<file path="src/rtl/mgr_mrc_pkg.sv">
// Shared definitions for the WU-decoder to MRC descriptor receiver:
// beat control codes, option types, descriptor layout and FSM states.
package mgr_mrc_pkg;

  localparam int VALUE_W = 16;

  localparam logic [1:0] CNTL_MOM     = 2'b00;
  localparam logic [1:0] CNTL_SOM     = 2'b01;
  localparam logic [1:0] CNTL_EOM     = 2'b10;
  localparam logic [1:0] CNTL_SOM_EOM = 2'b11;

  typedef enum logic [2:0] {
    OPT_NOP       = 3'd0,
    OPT_CHAN      = 3'd1,
    OPT_BANK      = 3'd2,
    OPT_PAGE      = 3'd3,
    OPT_WORD      = 3'd4,
    OPT_NUM_LANES = 3'd5,
    OPT_STRIDE    = 3'd6
  } opt_type_e;

  typedef struct packed {
    logic [VALUE_W-1:0] chan;
    logic [VALUE_W-1:0] bank;
    logic [VALUE_W-1:0] page;
    logic [VALUE_W-1:0] word;
    logic [VALUE_W-1:0] num_lanes;
    logic [VALUE_W-1:0] stride;
  } desc_t;

  typedef enum logic [1:0] {
    ST_IDLE,
    ST_COLLECT,
    ST_DRAIN,
    ST_HOLD
  } state_e;

  localparam logic [VALUE_W-1:0] DEF_NUM_LANES = VALUE_W'(1);
  localparam logic [VALUE_W-1:0] DEF_STRIDE    = VALUE_W'(1);

  function automatic desc_t desc_defaults();
    desc_t d;
    d           = '0;
    d.num_lanes = DEF_NUM_LANES;
    d.stride    = DEF_STRIDE;
    return d;
  endfunction

endpackage

</file>
<file path="src/rtl/mrc_desc_merge.sv">
// Merges one beat's option pairs onto a descriptor. Pairs are applied in
// ascending index order so the highest index wins for a repeated type.
module mrc_desc_merge
  import mgr_mrc_pkg::*;
#(
  parameter int OPT_PER_INST = 3,
  parameter int OPT_TYPE_W   = 8
) (
  input  desc_t                                      base,
  input  logic [OPT_PER_INST-1:0][OPT_TYPE_W-1:0]    opt_type,
  input  logic [OPT_PER_INST-1:0][VALUE_W-1:0]       opt_value,
  output desc_t                                      merged,
  output logic                                       unknown
);

  always_comb begin
    merged  = base;
    unknown = 1'b0;
    for (int i = 0; i < OPT_PER_INST; i++) begin
      case (opt_type[i])
        OPT_TYPE_W'(OPT_NOP):       ;
        OPT_TYPE_W'(OPT_CHAN):      merged.chan      = opt_value[i];
        OPT_TYPE_W'(OPT_BANK):      merged.bank      = opt_value[i];
        OPT_TYPE_W'(OPT_PAGE):      merged.page      = opt_value[i];
        OPT_TYPE_W'(OPT_WORD):      merged.word      = opt_value[i];
        OPT_TYPE_W'(OPT_NUM_LANES): merged.num_lanes = opt_value[i];
        OPT_TYPE_W'(OPT_STRIDE):    merged.stride    = opt_value[i];
        default:                    unknown          = 1'b1;
      endcase
    end
  end

endmodule

</file>
<file path="src/rtl/mrc_wud_desc_rx.sv">
// MRC-side receiver: frames SOM..EOM option beats into one read descriptor
// and presents it on a registered valid/ready port with error pulses.
module mrc_wud_desc_rx
  import mgr_mrc_pkg::*;
#(
  parameter int OPT_PER_INST = 3,
  parameter int OPT_TYPE_W   = 8,
  parameter int OPT_VALUE_W  = VALUE_W,
  parameter int MAX_BEATS    = 8
) (
  input  logic                                    clk,
  input  logic                                    reset_poweron_n,
  input  logic                                    wud__mrc__valid,
  output logic                                    mrc__wud__ready,
  input  logic [1:0]                              wud__mrc__cntl,
  input  logic [OPT_PER_INST-1:0][OPT_TYPE_W-1:0] wud__mrc__option_type,
  input  logic [OPT_PER_INST-1:0][OPT_VALUE_W-1:0] wud__mrc__option_value,
  output logic                                    mrc__mrg__valid,
  input  logic                                    mrg__mrc__ready,
  output logic [OPT_VALUE_W-1:0]                  mrc__mrg__chan,
  output logic [OPT_VALUE_W-1:0]                  mrc__mrg__bank,
  output logic [OPT_VALUE_W-1:0]                  mrc__mrg__page,
  output logic [OPT_VALUE_W-1:0]                  mrc__mrg__word,
  output logic [OPT_VALUE_W-1:0]                  mrc__mrg__num_lanes,
  output logic [OPT_VALUE_W-1:0]                  mrc__mrg__stride,
  output logic                                    mrc__err_framing,
  output logic                                    mrc__err_unknown_opt,
  output logic                                    mrc__err_overrun
);

  localparam int CNT_W = $clog2(MAX_BEATS + 1);

  state_e           state, state_nxt;
  desc_t            acc, acc_nxt, hold, hold_nxt, out_q, out_nxt, base, merged;
  logic             out_vld, out_vld_nxt;
  logic [CNT_W-1:0] cnt, cnt_nxt;
  logic [CNT_W:0]   cnt_inc;
  logic             beat, som, eom, unknown, slot_free, at_limit;
  logic             take, done;
  logic             err_fr_c, err_unk_c, err_ov_c;

  assign som       = wud__mrc__cntl[0];
  assign eom       = wud__mrc__cntl[1];
  // Gated by reset so the decoder never sees ready while the block is held.
  assign mrc__wud__ready = reset_poweron_n && (state != ST_HOLD);
  assign beat      = wud__mrc__valid && mrc__wud__ready;
  assign slot_free = !out_vld || mrg__mrc__ready;
  assign cnt_inc   = {1'b0, cnt} + 1'b1;
  assign at_limit  = cnt_inc >= (CNT_W+1)'(MAX_BEATS);
  assign base      = som ? desc_defaults() : acc;

  mrc_desc_merge #(
    .OPT_PER_INST (OPT_PER_INST),
    .OPT_TYPE_W   (OPT_TYPE_W)
  ) u_merge (
    .base      (base),
    .opt_type  (wud__mrc__option_type),
    .opt_value (wud__mrc__option_value),
    .merged    (merged),
    .unknown   (unknown)
  );

  always_ff @(posedge clk or negedge reset_poweron_n) begin
    if (!reset_poweron_n) state <= ST_IDLE;
    else                  state <= state_nxt;
  end

  always_comb begin
    state_nxt = state;
    unique case (state)
      ST_IDLE:
        if (beat && som) state_nxt = eom ? (slot_free ? ST_IDLE : ST_HOLD) : ST_COLLECT;
      ST_COLLECT:
        if (beat) begin
          if (eom)                  state_nxt = slot_free ? ST_IDLE : ST_HOLD;
          else if (!som && at_limit) state_nxt = ST_DRAIN;
        end
      ST_DRAIN:
        if (beat) begin
          if (eom)      state_nxt = ST_IDLE;
          else if (som) state_nxt = ST_COLLECT;
        end
      ST_HOLD:
        if (slot_free) state_nxt = ST_IDLE;
      default: state_nxt = ST_IDLE;
    endcase
  end

  // take: this beat is merged; done: it also completes the descriptor.
  always_comb begin
    acc_nxt     = acc;
    cnt_nxt     = cnt;
    hold_nxt    = hold;
    out_nxt     = out_q;
    out_vld_nxt = out_vld && !mrg__mrc__ready;
    take        = 1'b0;
    done        = 1'b0;
    err_fr_c    = 1'b0;
    err_unk_c   = 1'b0;
    err_ov_c    = 1'b0;
    unique case (state)
      ST_IDLE:
        if (beat) begin
          if (som) begin
            take = 1'b1;
            done = eom;
          end else begin
            err_fr_c = 1'b1;
          end
        end
      ST_COLLECT:
        if (beat) begin
          err_fr_c = som;
          if (som || eom || !at_limit) begin
            take = 1'b1;
            done = eom;
          end else begin
            err_ov_c = 1'b1;
          end
        end
      ST_DRAIN:
        if (beat && som && !eom) take = 1'b1;
      ST_HOLD:
        if (slot_free) begin
          out_nxt     = hold;
          out_vld_nxt = 1'b1;
        end
      default: ;
    endcase
    if (take) begin
      err_unk_c = unknown;
      if (done) begin
        acc_nxt = '0;
        cnt_nxt = '0;
        if (slot_free) begin
          out_nxt     = merged;
          out_vld_nxt = 1'b1;
        end else begin
          hold_nxt = merged;
        end
      end else begin
        acc_nxt = merged;
        cnt_nxt = som ? CNT_W'(1) : cnt_inc[CNT_W-1:0];
      end
    end
    if (err_ov_c) begin
      acc_nxt = '0;
      cnt_nxt = '0;
    end
  end

  always_ff @(posedge clk or negedge reset_poweron_n) begin
    if (!reset_poweron_n) begin
      acc                  <= '0;
      hold                 <= '0;
      out_q                <= '0;
      out_vld              <= 1'b0;
      cnt                  <= '0;
      mrc__err_framing     <= 1'b0;
      mrc__err_unknown_opt <= 1'b0;
      mrc__err_overrun     <= 1'b0;
    end else begin
      acc                  <= acc_nxt;
      hold                 <= hold_nxt;
      out_q                <= out_nxt;
      out_vld              <= out_vld_nxt;
      cnt                  <= cnt_nxt;
      mrc__err_framing     <= err_fr_c;
      mrc__err_unknown_opt <= err_unk_c;
      mrc__err_overrun     <= err_ov_c;
    end
  end

  assign mrc__mrg__valid     = out_vld;
  assign mrc__mrg__chan      = out_q.chan;
  assign mrc__mrg__bank      = out_q.bank;
  assign mrc__mrg__page      = out_q.page;
  assign mrc__mrg__word      = out_q.word;
  assign mrc__mrg__num_lanes = out_q.num_lanes;
  assign mrc__mrg__stride    = out_q.stride;

endmodule

</file>
<file path="config.mk">
export PLATFORM = ihp-sg13g2
export DESIGN_NAME = mrc_wud_desc_rx
export DESIGN_NICKNAME = d
export VERILOG_FILES = /design/src/rtl/mgr_mrc_pkg.sv /design/src/rtl/mrc_desc_merge.sv /design/src/rtl/mrc_wud_desc_rx.sv
export SDC_FILE = /design/constraint.sdc
export NUM_CORES = 1
export LEC_CHECK = 0
export ABC_AREA = 1
export BUFFER_PORTS_ARGS = -buffer_cell sg13g2_buf_2
export CAP_MARGIN = 5
export CORE_MARGIN = 22
export CORE_UTILIZATION = 54
export CTS_BUF_LIST = sg13g2_buf_8 sg13g2_buf_16
export DETAILED_ROUTE_END_ITERATION = 7
export GPL_TIMING_DRIVEN = 0
export PLACE_DENSITY_LB_ADDON = 0.25
export RECOVER_POWER = 50
export SYNTH_ARGS = -nofsm -noshare
export SYNTH_HDL_FRONTEND = slang
export SYNTH_SLANG_ARGS = --single-unit
</file>
<file path="constraint.sdc">
create_clock -name clk -period 1.3 [get_ports clk]
set_input_delay 0.26 -clock clk [delete_from_list [all_inputs] [get_ports clk]]
set_output_delay 0.26 -clock clk [all_outputs]
set_load 0.01 [all_outputs]
</file>
After elaboration in Yosys (flattened, before gate mapping)
Index checks and enable logic that the tools add are counted.
{ "op_classes": {"addsub": 1, "n_lt_le_gt_ge": 1, "eq_ne": 28, "mux": 69, "bitwise_logic": 1, "n_reduce_logical": 24} }
{ "op_table": {"columns": ["operator", "count"], "rows": [
  ["$mux 96", 9],
  ["$mux 16", 18],
  ["$eq 8x3->1 const B", 9],
  ["$eq 8x2->1 const B", 6],
  ["$eq 8x1->1 const B", 3],
  ["$logic_not 8->1", 3],
  ["$mux 1", 24],
  ["$reduce_or 7->1", 3],
  ["$mux 2", 10],
  ["$mux 4", 4],
  ["$ne 2x2->1 const B", 5],
  ["$pmux 2 s4", 1],
  ["$logic_and 1x1->1", 6],
  ["$ne 3x3->1 const B", 2],
  ["$reduce_and 6->1", 1],
  ["$add 4x1->5 const B", 1],
  ["$ge 5x4->1 const B", 1],
  ["$logic_not 1->1", 5],
  ["$eq 2x2->1 const B", 2],
  ["$pmux 1 s2", 2],
  ["$logic_or 1x1->1", 3],
  ["$pmux 1 s3", 1],
  ["$reduce_and 3->1", 1],
  ["$eq 2x1->1 const B", 1],
  ["3 further kinds", 3]
]} }
{ "word_totals": {"ff_bits": 298, "inputBits": 78, "out_inout_bits": 101, "wordCells": 148} }

Depth between registers and ports, before layout
{ "logic_depth": {"word_depth": 10, "ltp_mapped": 13, "ltp_nobuf": 11} }

Modules after synthesis
From an unflattened synthesis, not the netlist that was laid out.
{ "hier_totals": {"cells_unflattened": 2142, "hier_area_um2": 31644.9} }
{ "modules_own_cells": {"columns": ["mod", "n_inst", "cells_per_inst", "area_per_inst_um2", "seq_area_each_um2"], "rows": [
  ["mrc_wud_desc_rx", 1, 1227, 23815.8, 14598.7],
  ["mrc_desc_merge", 1, 915, 7829.1, 0.0]
]} }

Least setup slack after synthesis
OpenSTA, ideal clock, no wires.
{ "synth_path": {"kind": "in2reg", "startpoint": "input wud__mrc__option_type[3] (netlist bit)", "endpoint": "register out_q, in the netlist mrc__mrg__page[14]", "setup_time_ns": 0.123, "t_arrival_ns": 1.160, "t_required_ns": 1.177, "setup_slack_ns": 0.017, "stages": 13, "path_buffers": 3, "cell_sequence": "nor2_1 > nand2_1 > nor3_1 > buf_4 > nand2_1 > buf_4 > inv_2 > buf_4 > nand2_1 > nand3_1 > nand2_1 > nand2_1 > a21oi_1"} }
{ "synth_lines": {"columns": ["element", "line", "text"], "rows": [
  ["from (decl)", "mrc_wud_desc_rx.sv:16", "input logic [OPT_PER_INST-1:0][OPT_TYPE_W-1:0] wud__mrc__option_type,"],
  ["to (signal assigned)", "mrc_wud_desc_rx.sv:165", "out_q <= out_nxt;"],
  ["to (decl)", "mrc_wud_desc_rx.sv:34", "desc_t acc, acc_nxt, hold, hold_nxt, out_q, out_nxt, base, merged;"]
]} }

Worst setup path after layout
{ "layout_path": {"startpoint": "input reset_poweron_n", "endpoint": "register acc[48] (netlist bit)"} }
{ "layout_via": {"elab_chain_cells": 7, "elab_cells_between_ends": 17, "classes_between": "mux: 12; reduce/logical: 5"} }
{ "layout_rtl": {"columns": ["element", "line", "text"], "rows": [
  ["from (decl)", "mrc_wud_desc_rx.sv:12", "input logic reset_poweron_n,"],
  ["$logic_and 1x1->1 (*)", "mrc_wud_desc_rx.sv:45", "assign mrc__wud__ready = reset_poweron_n && (state != ST_HOLD);"],
  ["$logic_and 1x1->1 (*)", "mrc_wud_desc_rx.sv:46", "assign beat = wud__mrc__valid && mrc__wud__ready;"],
  ["$mux 1, or another cell as far along", "mrc_wud_desc_rx.sv:112", "if (beat) begin"],
  ["$pmux 1 s2 / $logic_and 1x1->1 (equally long branches)", "mrc_wud_desc_rx.sv:101, mrc_wud_desc_rx.sv:122", null],
  ["$mux 96 / $mux 1 (equally long branches)", "mrc_wud_desc_rx.sv:132, mrc_wud_desc_rx.sv:122", null],
  ["$mux 96 / $pmux 1 s3 (equally long branches)", "mrc_wud_desc_rx.sv:130, mrc_wud_desc_rx.sv:101", null],
  ["$mux 96 / $reduce_bool 2->1 (equally long branches)", null, null],
  ["to (signal assigned)", "mrc_wud_desc_rx.sv:163", "acc <= acc_nxt;"],
  ["to (decl)", "mrc_wud_desc_rx.sv:34", null]
]} }
Every way passes the cells marked *; elsewhere a longest branch is shown, timed or not. The select of a mux whose other input is x is not followed.
A chain may end at the register's enable or synchronous reset.

==> results.md <==
* Final setup fails at 303
* DRT Pass-1 Iters at 5
* Arr. time, crit path at between 1500 and 2000 ps
* Final GP Congestion at around 0.58
* DR DRC count at 0
* Bufs and invs on worst path at 10
* Final Total Pwr at 36.8 mW
* Final Max Tran Viols at 0
* Most frequent cells in the layout: nand2_1 (546), dfrbpq_1 (296), buf_1 (250)
* Nets at 2779
* Dominant cells by area after synthesis: dfrbpq_1 (48%), nand2_1 (15%), a21oi_1 (7.8%)
* TNS Setup at -74520 ps
* Metal4 WL at 15400 um
* Yosys reg bits at roughly 300
* Slew headroom at 0.847
* I/O Buffers at ~160
* Status: finished with violations
* CTS Buf Count at 47
* Fin Hold WS at ~180 ps
* Synth cell types at 24
* Area growth from synthesis to layout at 36.6%
* CTS tree: done
* CP Cell Sequence: buf_8 > buf_16 > buf_8 > buf_4 > nand4_1 > o21ai_1 > buf_1 > nand2_2 > buf_2 > nor2_2 > buf_8 > buf_8 > buf_16 > buf_16 > nand3_1 > o21ai_1
* DRT iter0 DRCs at between 1500 and 2000
* Top cell type by total area after synthesis: dfrbpq_1
* Worst path most repeated cell: buf_8
* WL Metal3 at 39200 um
* Number of global-route vias before repair at between 15000 and 20000
* Min-delay worst type: primary input to register
* Die W at 281 um
* Sequential-to-total area share from yosys stat at 0.482
* DR WL/cell at approximately 37 um
* Layout Utilization at 0.746
* Max FO, Critical Path at 7
* Main synth FF type: dfrbpq_1
* Clk slew on worst S/H paths at approximately 30 ps
* Top-area cell type share of the netlist area at 0.482
* Initial antenna violation count at 0
* Post-route ant nets at 0
* Share of post-route cells with drive strength above 1 at 0.252
* First-pass GRT wire length at 138000 um
* # IOs at around 180
* Routed WL at roughly 99000 um
* Worst setup EP type: register
* Root buffer selected by CTS: buf_8
* Remaining Overflow, GRT at 0
* Power density over the cells at 890 nW/um^2
* Total global-route track usage at 0.157
* Core box area at between 50000 and 60000 um^2
* Largest net degree at the start of global routing at 11
* CTS Buffer Depth at 3
* CP Data Required Time at 1470 ps
* Vias per cell at 6.92
* Clock sink count at 298
* DPL Wire Length at 69800 um
* Cell family contributing the most delay on the critical path: buffers and inverters
* Die height at approximately 280 um
* Skew final at between 20 and 25 ps
* DRT Metal2 WL at about 44000 um
* Ant. Diodes at 0
* Critical path's slowest cell: nand4_1
* Synth Warn # at 1
* Post-Syn Area per Cell at ~14 um^2
* Clock latency at the later pin of the worst-skew pair at between 300 and 400 ps
* Peak VDD IR at roughly 27 mV
* H-tree Lvls at 3
* Starting Density at 0.546
* Tapcell count at 0
* Max-fanout violation count at 0
* Die ar. at roughly 80000 um^2
* RSZ-0062 raised after global routing: true
* Endpoints failing hold at 0
* Post-synthesis cell area at approximately 30000 um^2
* Crit path time final at around 1700 ps
* Fmax at roughly 600 MHz
* Most common cell after layout, fill and taps aside: nand2_1
* Row cnt at a little over 60
* Failing checks: setup timing
* Number of max-cap violations at 0
* Vias at approximately 19000
* Actual slew at the worst max-slew pin at 384 ps
* Max incr delay on CP at 170 ps
* Final worst-path cycle share at 1.28
* Syn nets at between 2000 and 2500
* Mapped Cells at between 2000 and 2500
* Leakage power at roughly 1300 nW
* Class of the most critical setup path: primary input to register
* Slack of the critical path at -369 ps
* Worst setup SP type: primary input
synthesized netlist by cell type, types with 6 or more instances:
cell      count
nand2_1     644
dfrbpq_1    298
a21oi_1     260
nand3_1     191
o21ai_1     160
inv_1       154
nor2_1      115
buf_2        81
nand2b_1     79
buf_1        62
nor2b_1      59
nand4_1      34
buf_4        24
a22oi_1      19
buf_8         8
inv_2         7
nor3_1        6
cell families (layout without fill, tap and decap cells):
group | after synthesis | count (layout) | synth area share
compound gates | 439 | 439 | 0.133
simple gates | 1137 | 1137 | 0.298
flops | 298 | 298 | 0.482
buf+inv | 339 | 828 | 0.0873
worst min-delay path, stage by stage:
cell and delay, ps:
buf_2 60, o21ai_1 60, nor2_1 60, a21oi_1 30
flip-flops by register name (all words and copies together) (netlist names):
| signal | count |
|---|---|
| mrc__err_unknown_opt | 1 |
| mrc__err_overrun | 1 |
| mrc__mrg__bank | 16 |
| acc | 96 |
| hold | 96 |
| mrc__err_framing | 1 |
| mrc__mrg__word | 16 |
| mrc__mrg__chan | 16 |
| state | 2 |
| mrc__mrg__page | 16 |
| mrc__mrg__stride | 16 |
| mrc__mrg__valid | 1 |
| mrc__mrg__num_lanes | 16 |
| cnt | 4 |
worst paths after layout:
kind | cells after the start | end | slack, ps | start
worst min register to register | 2 | acc[71] | 290 | acc[71]
worst max register to register | 13 | acc[48] | -350 | state[1]
min in group asynchronous | 3 | acc[16] | 270 | reset_poweron_n
worst max-delay path | 16 | acc[48] | -370 | reset_poweron_n
max in group asynchronous | 6 | mrc__mrg__num_lanes[11] | -40 | reset_poweron_n
worst min-delay path | 4 | state[0] | 180 | wud__mrc__cntl[1]
metrics by stage:
step | std cells | worst slack (ps) | instance area, um^2
after floorplan | 2213 | 16.5 | 30300
after global placement | 2375 | -3980 | 31700
after detailed placement | 2563 | -1800 | 33100
after CTS | 2675 | -269 | 39300
after global routing | 2702 | -432 | 41400
final | 2702 | -369 | 41400
final cells by class:
type | instances | area (um^2)
Clock buffer | 50 | 2070
Timing Repair Buffer | 456 | 7090
Multi-Input combinational cell | 1576 | 14100
Sequential cell | 298 | 14600
Fill cell | 2346 | 14100
Buffer | 158 | 2560
Inverter | 164 | 969
where the power goes:
group / internal [mW] / total [mW] / switching [mW]
Clock: 5.07 / 7.93 / 2.85
Sequential: 17.0 / 18.1 / 1.12
Combinational: 5.43 / 10.8 / 5.37
layer usage:
layer   share of wire  GRT usage
Metal2           0.44      0.375
Metal3           0.40      0.226
Metal4           0.16     0.0479
Metal5         0.0095          0
repair_timing:
action | in CTS | in global routing
setup buffers | 65 | 48
gates resized for setup | 481 | 277
setup endpoints to repair | 305 | 303
pin swaps | 40 | 48
hold buffers | 0 | 0
(Power assumes the default switching activity.)
